==> config.mk <==
export PLATFORM = asap7
export DESIGN_NAME = cdm_msgld_req_arbiter
export DESIGN_NICKNAME = d
export VERILOG_FILES = /design/src/rtl/cdm_msgld_req_arbiter.sv
export SDC_FILE = /design/constraint.sdc
export NUM_CORES = 1
export LEC_CHECK = 0
export BUFFER_PORTS_ARGS = -buffer_cell BUFx2_ASAP7_75t_R
export CORE_AREA = 1 1 32.2 32.4
export CORNER = WC
export DETAILED_ROUTE_END_ITERATION = 8
export DIE_AREA = 0 0 33.2 33.4
export GPL_ROUTABILITY_DRIVEN = 1
export MAX_ROUTING_LAYER = M5
export SLEW_MARGIN = 40
export SYNTH_ARGS = -nofsm -noshare
export SYNTH_HDL_FRONTEND = slang
export SYNTH_SLANG_ARGS = --single-unit
==> constraint.sdc <==
# times in ps, capacitances in fF
create_clock -name user_clk -period 950 [get_ports user_clk]
set_input_delay 142.5 -clock user_clk [delete_from_list [all_inputs] [get_ports user_clk]]
set_output_delay 142.5 -clock user_clk [all_outputs]
set_load 3 [all_outputs]
==> src/rtl/cdm_msgld_req_arbiter.sv <==
// cdm_msgld_req_arbiter: round-robin share of one CDM MSGLD request channel among NUM_REQ
// requesters, with per-requester outstanding tracking and cookie-based response routing.
// Optional statistics counters (grant_cnt, stall_cnt) are built when CDM_MSGLD_ARB_STATS_EN
// is defined.
module cdm_msgld_req_arbiter #(
    parameter int unsigned NUM_REQ    = 4,
    parameter int unsigned MAX_OUTS   = 8,
    parameter int unsigned DAT_W      = 256,
    parameter logic [3:0]  COOKIE_TAG = 4'hA,
    parameter int unsigned TCQ        = 1
) (
    input  logic                  user_clk,
    input  logic                  user_reset,
    input  logic                  en,
    input  logic [NUM_REQ-1:0]    req_vld,
    output logic [NUM_REQ-1:0]    req_rdy,
    input  logic [NUM_REQ*64-1:0] req_addr,
    input  logic [NUM_REQ*9-1:0]  req_len,
    output logic                  msgld_vld,
    input  logic                  msgld_rdy,
    output logic [63:0]           msgld_addr,
    output logic [8:0]            msgld_len,
    output logic [11:0]           msgld_cookie,
    input  logic                  rsp_vld,
    output logic                  rsp_rdy,
    input  logic [11:0]           rsp_cookie,
    input  logic [DAT_W-1:0]      rsp_data,
    output logic [NUM_REQ-1:0]    cl_rsp_vld,
    input  logic [NUM_REQ-1:0]    cl_rsp_rdy,
    output logic [DAT_W-1:0]      cl_rsp_data,
    output logic [NUM_REQ*8-1:0]  outs_cnt,
    output logic                  cookie_err
`ifdef CDM_MSGLD_ARB_STATS_EN
    ,
    output logic [31:0]           grant_cnt,
    output logic [31:0]           stall_cnt
`endif
);

    localparam int unsigned PTR_W      = (NUM_REQ > 1) ? $clog2(NUM_REQ) : 1;
    localparam logic [7:0]  MAX_OUTS_B = 8'(MAX_OUTS);

    logic [PTR_W-1:0]     rr_ptr_q, rr_ptr_d;
    logic [7:0]           cnt_q [NUM_REQ];
    logic [7:0]           cnt_d [NUM_REQ];
    logic [NUM_REQ-1:0]   eligible;
    logic [2*NUM_REQ-1:0] elig_rot;
    logic                 stage_load;
    logic                 grant_vld;
    logic [3:0]           grant_idx;
    logic [63:0]          sel_addr;
    logic [8:0]           sel_len;
    logic [3:0]           rsp_idx;
    logic                 tag_ok;
    logic [NUM_REQ-1:0]   rsp_hit;
    logic                 rsp_ok;
    logic [31:0]          unused_tcq;
    logic                 unused_cookie_lsb;

    assign unused_tcq        = TCQ;
    assign unused_cookie_lsb = ^rsp_cookie[3:0];

    // Round-robin grant: rotate the eligible vector so the pointer sits at bit 0, take the
    // lowest set bit, and map the offset back to a requester index.
    always_comb begin
        int unsigned s;
        stage_load = !msgld_vld || msgld_rdy;
        for (int i = 0; i < NUM_REQ; i++) begin
            eligible[i] = req_vld[i] && (cnt_q[i] < MAX_OUTS_B) && en;
        end
        elig_rot  = {eligible, eligible} >> rr_ptr_q;
        grant_vld = 1'b0;
        grant_idx = '0;
        rr_ptr_d  = rr_ptr_q;
        s         = 0;
        for (int i = 0; i < NUM_REQ; i++) begin
            if (stage_load && !grant_vld && elig_rot[i]) begin
                grant_vld = 1'b1;
                s         = 32'(rr_ptr_q) + 32'(i);
                if (s >= NUM_REQ) s = s - NUM_REQ;
                grant_idx = 4'(s);
                rr_ptr_d  = (s + 1 >= NUM_REQ) ? '0 : PTR_W'(s + 1);
            end
        end
        req_rdy  = '0;
        sel_addr = '0;
        sel_len  = '0;
        for (int i = 0; i < NUM_REQ; i++) begin
            if (grant_vld && grant_idx == 4'(i)) begin
                req_rdy[i] = 1'b1;
                sel_addr   = req_addr[i*64 +: 64];
                sel_len    = req_len[i*9 +: 9];
            end
        end
    end

    // Response decode and pass-through; undecodable beats are acked and dropped.
    always_comb begin
        rsp_idx = rsp_cookie[7:4];
        tag_ok  = (rsp_cookie[11:8] == COOKIE_TAG);
        for (int i = 0; i < NUM_REQ; i++) begin
            rsp_hit[i] = (rsp_idx == 4'(i)) && (cnt_q[i] != 8'd0);
        end
        rsp_ok      = tag_ok && (|rsp_hit);
        cl_rsp_vld  = (rsp_vld && rsp_ok) ? rsp_hit : '0;
        rsp_rdy     = rsp_ok ? |(rsp_hit & cl_rsp_rdy) : 1'b1;
        cl_rsp_data = rsp_data;
    end

    // Outstanding counters: +1 on grant, -1 on routed response handshake.
    always_comb begin
        for (int i = 0; i < NUM_REQ; i++) begin
            cnt_d[i] = cnt_q[i];
            unique case ({req_rdy[i], cl_rsp_vld[i] && cl_rsp_rdy[i]})
                2'b10:   cnt_d[i] = cnt_q[i] + 8'd1;
                2'b01:   cnt_d[i] = cnt_q[i] - 8'd1;
                default: cnt_d[i] = cnt_q[i];
            endcase
            outs_cnt[i*8 +: 8] = cnt_q[i];
        end
    end

    // State registers: pointer, counters, output stage and sticky error.
    always_ff @(posedge user_clk) begin
        if (user_reset) begin
            rr_ptr_q     <= '0;
            msgld_vld    <= 1'b0;
            msgld_addr   <= '0;
            msgld_len    <= '0;
            msgld_cookie <= '0;
            cookie_err   <= 1'b0;
            for (int i = 0; i < NUM_REQ; i++) cnt_q[i] <= '0;
        end else begin
            rr_ptr_q <= rr_ptr_d;
            for (int i = 0; i < NUM_REQ; i++) cnt_q[i] <= cnt_d[i];
            if (grant_vld) begin
                msgld_vld    <= 1'b1;
                msgld_addr   <= sel_addr;
                msgld_len    <= sel_len;
                msgld_cookie <= {COOKIE_TAG, grant_idx, 4'h1};
            end else if (msgld_rdy) begin
                msgld_vld <= 1'b0;
            end
            if (rsp_vld && !rsp_ok) cookie_err <= 1'b1;
        end
    end

`ifdef CDM_MSGLD_ARB_STATS_EN
    logic stall_now;

    // A stall cycle: some requester wants to issue but only its outstanding limit stops it.
    always_comb begin
        stall_now = 1'b0;
        for (int i = 0; i < NUM_REQ; i++) begin
            if (req_vld[i] && en && cnt_q[i] == MAX_OUTS_B) stall_now = 1'b1;
        end
    end

    // Handshake counter wraps; stall counter saturates.
    always_ff @(posedge user_clk) begin
        if (user_reset) begin
            grant_cnt <= '0;
            stall_cnt <= '0;
        end else begin
            if (msgld_vld && msgld_rdy) grant_cnt <= grant_cnt + 32'd1;
            if (stall_now && stall_cnt != 32'hFFFF_FFFF) stall_cnt <= stall_cnt + 32'd1;
        end
    end
`endif

endmodule

# Word-level counts from Yosys, hierarchy flattened

Memory sizes are Yosys's and may differ from the RTL's.
Index checks and enable logic that the tools add are counted.

Output and inout bits: 384
RAM bits: 32
Register bits after elaboration: 83
Input port bits: 573
Memories: 1
Logic and storage cells: 156

Memory list:

| memory | words | width | read ports | clocked after Yosys merged registers in | write ports | RTL line | source |
|---|---|---|---|---|---|---|---|
| cnt_q  | 4     | 8     | 4          | 0                                       | 4           | 44       | `logic [7:0] cnt_q [NUM_REQ];` |

Add/subtract/negate cells: 19
Multiplexer cells: 51
Shifts and indexed selects: 1
Equal/unequal tests: 15
Reductions and logical operators: 46
Bitwise gates (word level): 5
Order comparisons: 12

Operator list:

| cell                  | count |
|---|---|
| $mux 32               | 8 |
| $mux 64               | 4 |
| $add 32x1->32 const B | 4 |
| $ge 32x3->1 const B   | 4 |
| $pmux 8 s2            | 4 |
| $mux 9                | 4 |
| $add 8x1->8 const B   | 4 |
| $lt 8x4->1 const B    | 4 |
| $mux 8                | 4 |
| $reduce_bool 8->1     | 4 |
| $sub 8x1->8 const B   | 4 |
| $logic_and 1x1->1     | 30 |
| $mux 4                | 5 |
| $eq 4x2->1 const B    | 4 |
| $mux 2                | 8 |
| $mux 1                | 14 |
| $sub 3x3->4 const B   | 3 |
| $ge 3x3->1 const B    | 3 |
| $eq 2x1->1 const B    | 4 |
| $eq 2x2->1 const B    | 4 |
| $eq 4x1->1 const B    | 2 |
| $logic_not 4->1       | 2 |
| $reduce_or 4->1       | 2 |
| $shr 8x2->4           | 1 |
| 11 further kinds      | 19 |

# Logic depth before layout (Yosys ltp)

Gate-level depths: netlist (run 1).
An unclocked memory read counts as a cell.

Word-level depth: 26
Mapped depth: 18
Gate-level depth less buffers: 16

# Least setup slack after synthesis (run 1)

Ideal clock, no wire load.

Path type: input-to-reg
Start: in req_vld[3]
End: mem cnt_q[2][2]
Setup slack: 100.4 ps
Library setup time: 28.1 ps
Arrival time: 821.4 ps
Required time: 921.9 ps
Path buffers: 1
Stages: 17
Cell sequence: AND4x1 AND4x1 OAI21x1 AO32x1 AND3x1 OR3x2 NAND2x2 INVx4 BUFx6f NOR2x1 INVx1 FAx1 INVx1 OR4x1 OA21x2 XNOR2x2 AND2x2

RTL lines:

| element     | RTL line | source |
|---|---|---|
| from (decl) | 15       | `input logic [NUM_REQ-1:0] req_vld,` |
| to (decl)   | 44       |  |

==> results of run 1 <==
-- worst max-delay path, stage by stage (launching register included) --
cell and delay, ps:
DFFHQNx1 112, AND5x1 90, AND3x1 64, OA211x2 48, AO22x1 47, AND3x1 52, OR3x2 41, AND2x4 61
BUFx6f 62, BUFx2 52
-- sequential cells by signal, summed over array words and instances (netlist names) --
name and cells:
msgld_len 9, msgld_cookie 3, msgld_vld 1, rr_ptr_q 2, cookie_err 1, cnt_q 32, msgld_addr 64
-- through the flow --
| stage | utilization, % | std cells | setup WS (ps) | power [mW] | hold WS [ps] |
|---|---|---|---|---|---|
| global route | 15.2 | 1575 | 40.2 | 0.817 | 73.7 |
| global placement | 14.7 | 1552 | 88.1 | 0.706 | 89.2 |
| CTS | 15.0 | 1568 | 42.2 | 0.783 | 71.3 |
| detailed placement | 14.7 | 1552 | 87.2 | 0.706 | 88.4 |
| floorplan | - | 1202 | 100 | 0.667 | 84.2 |
| finish | 15.2 | 1575 | 78.2 | 0.780 | 85.2 |
-- metal layers --
metal,global-route usage [%],wire [µm],vias to the layer above
M7,-,0,-
M5,3.01,539,0
M2,10.3,1750,5369
M4,5.15,987,760
M6,-,0,0
M3,8.33,1860,884
M1,-,-,3970
-- cell usage after synthesis (2+ instances only) --
cell type	instances
BUFx2	329
INVx1	124
AND2x2	116
DFFHQNx1	112
AO222x2	73
OR3x1	67
OA211x2	59
OA21x2	53
AO21x1	32
BUFx3	32
AND3x1	27
BUFx6f	26
XNOR2x2	23
AND4x1	17
NAND2x1	15
AOI21x1	12
AND5x1	9
NOR2x1	9
OR4x1	9
OR2x2	7
OAI21x1	6
AOI211x1	5
NAND3x1	4
AO22x1	3
BUFx4f	3
OR5x1	3
AND2x4	2
AO32x1	2
BUFx12f	2
NOR3x1	2
-- kinds of logic (layout without fill, tap and decap cells) --
family / count (synthesis) / in the layout / synth area share (%)
adder cells (fa/ha/maj): 1 / 1 / 0.153
other: 1 / 7 / 0.0329
flip-flops: 112 / 112 / 24.5
XOR/XNOR: 24 / 24 / 2.89
AO/OA/AOI/OAI: 250 / 250 / 24.3
AND/OR/NAND/NOR: 291 / 291 / 20.3
buffers and inverters: 517 / 599 / 27.8
-- worst max path at each step --
stage	to	slack, ps	cells after the start
floorplan	cnt_q[2][2]	100	17
global placement	cnt_q[2][2]	88	17
detailed placement	cnt_q[2][2]	87	17
CTS	req_rdy[2]	42	10
global route	req_rdy[3]	40	9
finish	req_rdy[3]	78	9
-- power groups by stage --
stage | registers [mW] | logic, mW | clock network [mW]
2_1_floorplan | 0.207 | 0.460 | 0
3_3_place_gp | 0.211 | 0.495 | 0
3_5_place_dp | 0.211 | 0.495 | 0
4_1_cts | 0.206 | 0.497 | 0.0798
5_1_grt | 0.208 | 0.526 | 0.0835
6_report | 0.206 | 0.498 | 0.0758
-- area by class of cell --
| cell class | instances | area, µm² |
|---|---|---|
| inverters | 125 | 5.60 |
| multi-input cells | 566 | 63.5 |
| tie cells | 7 | 0.306 |
| clock inverters | 6 | 1.31 |
| well taps | 291 | 8.49 |
| repair buffers | 458 | 35.1 |
| fillers | 3951 | 827 |
| clock buffers | 10 | 1.69 |
| flip-flops and latches | 112 | 32.7 |
==> results.yml, run 1 <==
worst_setup_path:
  arrival_ps: 729
  r2r_start: "cnt_q[0][3]"
  crit_type: "flip-flop to primary output"
  cp-start-kind: "flip-flop"
  cp_max_fo: 30
  reg2reg_to: "msgld_addr[32]"
  r2r_cells: 13
  reg2reg_slack_ps: 115
  crit_path_end_kind: "primary output"
  worstPathRequired_ps: 808
  startpoint: "cnt_q[1][3]"
worst_hold_path:
  holdPathStages: 3
  hold_path_class: "input pin to flip-flop"
  hold_start: "req_addr[28]"
  whs_endpoint: "msgld_addr[28]"
sta:
  rsz0062_at_grt: "false"
  clock.fmax_mhz: 1150
  post-route-min-period_ps: 872
  skew_ps: 7.58
  drv_slew: 0
  min_period_over_period_pct: 91.8
  setup_viol: 0
  finalSetupTns_ps: 0
  hold_viol: 0
  relSlewSlack_pct: 42.9
  tightest_slew_ps: 183
yosys:
  synth_seq_area_share_pct: 24.5
  postSynthCellCount: 1196
  async_flop_share_pct: 0
  synth_top_area_share_pct: 24.5
  ys_ff_latch: 112
  netlist_top_cells_area: "DFFHQNx1, BUFx2, AO222x2, AND2x2, OA211x2"
  ys_warn_count: 1
  synth.avg_cell_area_um2: 0.111
  yosysTopAreaCell: "DFFHQNx1"
  syn_area_um2: 133
  synth_ff_type: "DFFHQNx1"
  yosysUniqueCellTypes: 43
die:
  die_w_um: 33.2
  dieArea_um2: 1110
  ios: 957
  fp.dieH_um: 33.4
  core_area_um2: 976
  row_count: 116
  start_util_pct: 13.6
clock_tree:
  clkLatencyLatePin_ps: 90
  cts_resized: 0
  postCtsSetupBuffers: 0
  cts.sinks: 112
  cts_tree: "done"
  clkTransAtPathRegs_ps: 36
  h-tree-depth: 3
  cts_hold_buf: 0
  cts_inserted_buffers: 9
  cts.path.max_buffers: 2
  root_buffer: "BUFx8"
flow_run:
  maxCapViolCount: 0
final_layout:
  stdcell_area_um2: 149
  areaGrowthSynthToFinish_pct: 11.6
  layout-drive-gt1-share_pct: 63.6
  antenna_cells: 0
  mostFrequentLayoutCells: "BUFx2, INVx1, AND2x2"
  mostFrequentLayoutCell: "BUFx2"
  nNetsFinal: 1853
routing:
  drc: 0
  finalWirelength_mm: 5.14
  routed_via_density: 6.97
  vias: 11000
  drtIter0Drc: 198
  detail-route-antenna-nets: 0
  avgRoutedWirePerCell_um: 3.26
  drt_first_pass_iters: 4
run_status:
  status: "complete, no violations"
power:
  powerDensity_nw_per_um2: 5250
  p_comb_share_pct: 63.9
  p_seq_share_pct: 26.4
  p_leak_nw: 1930
  internal_power_mw: 0.468
  vdd_drop_max_v: 0.00116
  clock_power_share_pct: 9.7
  swShare_pct: 39.7
  switching_power_mw: 0.310
grt:
  grt_first_pass_wirelength_mm: 6.92
  grt_overflow: 0
  first_global_vias: 10400
  track_usage_pct: 6.92
  grt_max_degree: 54
placement:
  hpwl_mm: 4.21
  place_congestion: 0.614
  io_buffer_count: 433
  placed_area_um2: 144
Note: power is estimated with default switching activity, not from simulation.
==> inputs of run 2 (changes only) <==
--- a/config.mk
+++ b/config.mk
@@ -11,7 +11,6 @@
 export DETAILED_ROUTE_END_ITERATION = 8
 export DIE_AREA = 0 0 33.2 33.4
 export GPL_ROUTABILITY_DRIVEN = 1
-export MAX_ROUTING_LAYER = M5
 export SLEW_MARGIN = 40
 export SYNTH_ARGS = -nofsm -noshare
 export SYNTH_HDL_FRONTEND = slang
==> run 2 against run 1 <==
Compared with the run above: cell area barely moved; sequential share of layout area barely moved; non-clock buffer count fell by 1; power rose by 0.72%; critical path type unchanged; largest power group unchanged.
==> results.yml, run 2 (synthesis gave the netlist of run 1 again) <==
run_status:
  status: "complete, no violations"
sta:
  timing.hold.ws_ps: 83.5
  rsz0062_at_grt: "false"
  post-route-min-period_ps: 870
  setup_viol: 0
  skew_ps: 7.16
  clock.fmax_mhz: 1150
  relSlewSlack_pct: 46.8
  finalSetupTns_ps: 0
  min_period_over_period_pct: 91.6
  tightest_slew_ps: 170
  drv_slew: 0
  hold_viol: 0
placement:
  hpwl_mm: 4.19
  io_buffer_count: 433
  place_congestion: 0.554
grt:
  grt_max_degree: 54
  first_global_vias: 10300
  track_usage_pct: 5.33
  grt_first_pass_wirelength_mm: 6.88
  grt_overflow: 0
clock_tree:
  cts_hold_buf: 0
  root_buffer: "BUFx8"
  h-tree-depth: 3
  clkLatencyLatePin_ps: 90
  clkTransAtPathRegs_ps: 36
  cts.path.max_buffers: 2
  cts.sinks: 112
  cts_inserted_buffers: 9
  postCtsSetupBuffers: 0
  cts_resized: 0
  cts_tree: "done"
worst_setup_path:
  timing.critical_path.buf_inv: 2
  cp_max_fo: 30
  r2r_cells: 16
  cp_slowest_cell: "DFFHQNx1"
  crit_path_end_kind: "primary output"
  cp_top_family: "simple AND/OR/NAND/NOR gates"
  reg2reg_slack_ps: 126
  r2r_start: "cnt_q[0][3]"
  arrival_ps: 728
  worstPathRequired_ps: 808
  max_stage_delay_ps: 118
  reg2reg_to: "cnt_q[2][2]"
  path_cells: "AND5x2 > AND4x2 > AOI21x1 > AO32x1 > AND3x1 > OR3x2 > AND2x4 > BUFx6f > BUFx2"
  cp-start-kind: "flip-flop"
  crit_type: "flip-flop to primary output"
final_layout:
  areaGrowthSynthToFinish_pct: 11.6
  layout-drive-gt1-share_pct: 63.6
  antenna_cells: 0
  reg_top3: "msgld_addr: 64 flops, cnt_q: 32 flops, msgld_len: 9 flops"
  mostFrequentLayoutCell: "BUFx2"
  largest_reg_flops: 64
  finalCoreUtilization_pct: 15.2
  nNetsFinal: 1852
  regMostFlops: "msgld_addr"
  fillCellCount: 3896
  mostFrequentLayoutCells: "BUFx2, INVx1, AND2x2"
die:
  row_count: 116
  dieArea_um2: 1110
  fp.dieH_um: 33.4
  ios: 957
  core_area_um2: 976
  die_w_um: 33.2
  start_util_pct: 13.6
routing:
  drc: 0
  m2_length_mm: 1.65
  avgRoutedWirePerCell_um: 3.26
  vias: 11000
  route.m3.wl_mm: 1.90
  m4_length_um: 878
  drt_first_pass_iters: 4
  finalWirelength_mm: 5.12
  routed_via_density: 7.02
  drtIter0Drc: 192
  detail-route-antenna-nets: 0
worst_hold_path:
  hold_path_class: "input pin to flip-flop"
  hold_start: "req_addr[28]"
  whs_endpoint: "msgld_addr[28]"
  holdPathStages: 3
power:
  powerDensity_nw_per_um2: 5290
  vdd_drop_max_v: 0.00122
  p_leak_nw: 1930
flow_run:
  maxCapViolCount: 0
==> run 2: final cells by class <==
class	instances	area [µm²]	share of cell area [%]
tie	7	0.306	0.206
sequential	112	32.7	22.0
tap	291	8.49	5.71
clock buffer	11	2.22	1.49
timing repair buffer	457	34.6	23.3
clock inverter	5	1.21	0.815
inverter	125	5.60	3.77
multi-input combinational	566	63.5	42.7
==> run 2: through the flow <==
stage | setup slack [ps] | power (mW) | cells | area, µm²
2_1_floorplan | 100 | 0.667 | 1202 | 133
6_report | 79.7 | 0.785 | 1574 | 149
4_1_cts | 57.1 | 0.793 | 1569 | 147
5_1_grt | 32.9 | 0.825 | 1574 | 149
3_5_place_dp | 83.9 | 0.707 | 1553 | 144
3_3_place_gp | 84.9 | 0.707 | 1553 | 144
==> run 2: report_power, final <==
group	switching, mW	total [mW]	internal (mW)
clock network	0.0450	0.0856	0.0405
logic	0.246	0.494	0.246
registers	0.0173	0.206	0.188
==> run 2: worst max path at each step <==
stage / startpoint / to / slack, ps / cells after the start
global route: cnt_q[1][3] / req_rdy[3] / 33 / 9
floorplan: req_vld[3] / cnt_q[2][2] / 100 / 17
detailed placement: req_vld[3] / cnt_q[2][2] / 84 / 17
CTS: cnt_q[1][3] / req_rdy[3] / 57 / 9
finish: cnt_q[0][3] / req_rdy[3] / 80 / 9
global placement: req_vld[3] / cnt_q[2][2] / 85 / 17
==> run 2: metal layers <==
metal	GRT usage, %	up-vias	share of wire, %
M1	-	3968	-
M2	9.95	5400	32
M3	8.45	869	37
M4	4.34	555	17
M5	2.80	232	9.8
M6	2.10	18	3.8
M7	0	-	0.039
==> run 2: worst register-to-register path: cells and delay by family (launching register included) <==
family | cells | stage delay (ps)
adder cells (fa/ha/maj) | 1 | 48
AND/OR/NAND/NOR | 8 | 404
XOR/XNOR | 1 | 42
flip-flops | 1 | 118
buffers and inverters | 3 | 71
AO/OA/AOI/OAI | 3 | 124
==> inputs of run 3 (changes only) <==
--- a/config.mk
+++ b/config.mk
@@ -8,6 +8,7 @@
 export BUFFER_PORTS_ARGS = -buffer_cell BUFx2_ASAP7_75t_R
 export CORE_AREA = 1 1 32.2 32.4
 export CORNER = WC
+export CTS_BUF_LIST = BUFx16f_ASAP7_75t_R
 export DETAILED_ROUTE_END_ITERATION = 8
 export DIE_AREA = 0 0 33.2 33.4
 export GPL_ROUTABILITY_DRIVEN = 1
==> constraint.sdc (replaced) <==
# times in ps, capacitances in fF
create_clock -name user_clk -period 1087 [get_ports user_clk]
set_input_delay 163.05 -clock user_clk [delete_from_list [all_inputs] [get_ports user_clk]]
set_output_delay 163.05 -clock user_clk [all_outputs]
set_load 3 [all_outputs]
==> run 3 against run 2 <==
Compared with the run above: worst hold slack gained 8.2 ps; register-to-register slack better by 59 ps; power down 10%; routed wire length increased by 0.25%; combinational power decreased by 12%; worst setup slack better by 100 ps; first-iteration DRC count increased by 10%; sequential power is 12% lower; global-route usage about the same; critical path type is now flip-flop to flip-flop; highest routed layer unchanged.
==> results.yml, run 3 (synthesis gave the netlist of run 1 again) <==
sta:
  finalSetupTns_ps: 0
  relSlewSlack_pct: 43.1
  min_period_over_period_pct: 83.0
  drv_slew: 0
  hold_viol: 0
  rsz0062_at_grt: "false"
  clock.fmax_mhz: 1110
  skew_ps: 8.15
  tightest_slew_ps: 182
  post-route-min-period_ps: 903
  setup_viol: 0
worst_setup_path:
  arrival_ps: 957
  cp-start-kind: "flip-flop"
  timing.critical_path.buf_inv: 2
  cp_slowest_cell: "DFFHQNx1"
  reg2reg_slack_ps: 184
  r2r_cells: 15
  cp_top_family: "simple AND/OR/NAND/NOR gates"
  crit_type: "flip-flop to flip-flop"
  reg2reg_to: "cnt_q[2][6]"
  worstPathRequired_ps: 1141
  cp.depth: 15
  r2r_start: "cnt_q[1][3]"
  crit_path_end_kind: "flip-flop"
  path_cells: "AND5x1 > AND3x1 > OR2x2 > AO32x1 > AND3x1 > OR3x2 > NAND2x2 > INVx4 > NOR2x1 > INVx1 > FAx1 > OR2x2 > OR5x1 > XNOR2x2 > AND2x2"
  cp_max_fo: 41
  max_stage_delay_ps: 109
placement:
  io_buffer_count: 433
  hpwl_mm: 4.24
  placed_area_um2: 144
  dp.cells: 1553
  place_congestion: 0.550
final_layout:
  multi_input_area_um2: 63.5
  mostFrequentLayoutCell: "BUFx2"
  mostFrequentLayoutCells: "BUFx2, INVx1, AND2x2"
  regMostFlops: "msgld_addr"
  largest_reg_flops: 64
  nNetsFinal: 1848
  areaGrowthSynthToFinish_pct: 12.0
  finalCoreUtilization_pct: 15.3
  fillCellCount: 3965
  stdcell_area_um2: 149
  antenna_cells: 0
  fin_cells: 1570
  layout-drive-gt1-share_pct: 63.5
  seq_area_um2: 32.7
  reg_top3: "msgld_addr: 64 flops, cnt_q: 32 flops, msgld_len: 9 flops"
clock_tree:
  root_buffer: "BUFx16f"
  h-tree-depth: 3
  clkTransAtPathRegs_ps: 25
  cts_resized: 0
  postCtsSetupBuffers: 0
  cts_hold_buf: 0
  cts_tree: "done"
  clkLatencyLatePin_ps: 76
  cts.sinks: 112
  cts_inserted_buffers: 9
  cts.path.max_buffers: 2
routing:
  drtIter0Drc: 212
  vias: 11000
  m2_length_mm: 1.69
  routed_via_density: 7.02
  m4_length_um: 860
  route.m3.wl_mm: 1.90
  drc: 0
  avgRoutedWirePerCell_um: 3.27
  finalWirelength_mm: 5.14
  detail-route-antenna-nets: 0
  drt_first_pass_iters: 4
power:
  power_mw: 0.707
  powerDensity_nw_per_um2: 4740
  p_leak_nw: 1950
  vdd_drop_max_v: 0.000942
die:
  start_util_pct: 13.6
  core_area_um2: 976
  die_w_um: 33.2
  dieArea_um2: 1110
  fp.dieH_um: 33.4
  ios: 957
  row_count: 116
run_status:
  status: "complete, no violations"
grt:
  first_global_vias: 10400
  track_usage_pct: 5.31
  grt_first_pass_wirelength_mm: 6.86
  grt_max_degree: 54
  grt_overflow: 0
worst_hold_path:
  whs_endpoint: "cnt_q[0][7]"
  hold_start: "cnt_q[0][7]"
  holdPathStages: 1
  hold_path_class: "flip-flop to flip-flop"
flow_run:
  maxCapViolCount: 0
==> run 3: cell types whose count changed in the layout (fill, tap and decap cells not counted), moves of 2 or more <==
cell,before,now
BUFx5,4,2
BUFx12f,1,3
BUFx6f,5,3
BUFx8,9,0
BUFx16f,2,9
==> run 3: layout make-up <==
type / instances / area share, %
multi-input combinational: 566 / 42.6
timing repair buffer: 453 / 22.9
sequential: 112 / 21.9
tap: 291 / 5.69
inverter: 125 / 3.76
clock buffer: 9 / 1.94
clock inverter: 7 / 1.10
tie: 7 / 0.205
==> run 3: worst max-delay path by stage <==
stage | startpoint | to | slack, ps
after floorplan | req_vld[3] | cnt_q[2][2] | 217
after global placement | req_vld[3] | cnt_q[2][6] | 135
after detailed placement | req_vld[3] | cnt_q[2][6] | 124
after CTS | cnt_q[1][3] | cnt_q[2][6] | 175
after global routing | cnt_q[1][3] | cnt_q[2][6] | 140
final | cnt_q[1][3] | cnt_q[2][6] | 184
==> run 3: worst register-to-register path: cells and delay by family (launching register included) <==
kind	cells	stage delay, ps
and+or+nand+nor	10	541
DFF	1	109
buffers and inverters	2	93
AOI/OAI and AO/OA	1	50
xor gates and xnor gates	1	47
adders and majority gates	1	41
==> run 3: power by group <==
part	internal (mW)	switching, mW	total (mW)
Clock	0.0488	0.0444	0.0933
Sequential	0.165	0.0149	0.181
Combinational	0.215	0.216	0.433
==> run 3: routing by layer <==
| layer | global-route usage (%) | vias to the layer above | part of all wire (%) |
|---|---|---|---|
| M5 | 2.84 | 230 | 9.9 |
| M2 | 9.84 | 5405 | 33 |
| M6 | 2.13 | 16 | 3.6 |
| M7 | 0 | - | 0.039 |
| M4 | 4.26 | 574 | 17 |
| M3 | 8.46 | 839 | 37 |
| M1 | - | 3960 | - |
==> run 3: through the flow <==
stage | setup slack, ps | hold WS (ps)
detailed placement | 124 | 89.9
floorplan | 217 | 84.2
finish | 184 | 91.7
global route | 140 | 93.9
CTS | 175 | 91.8
global placement | 135 | 90.3
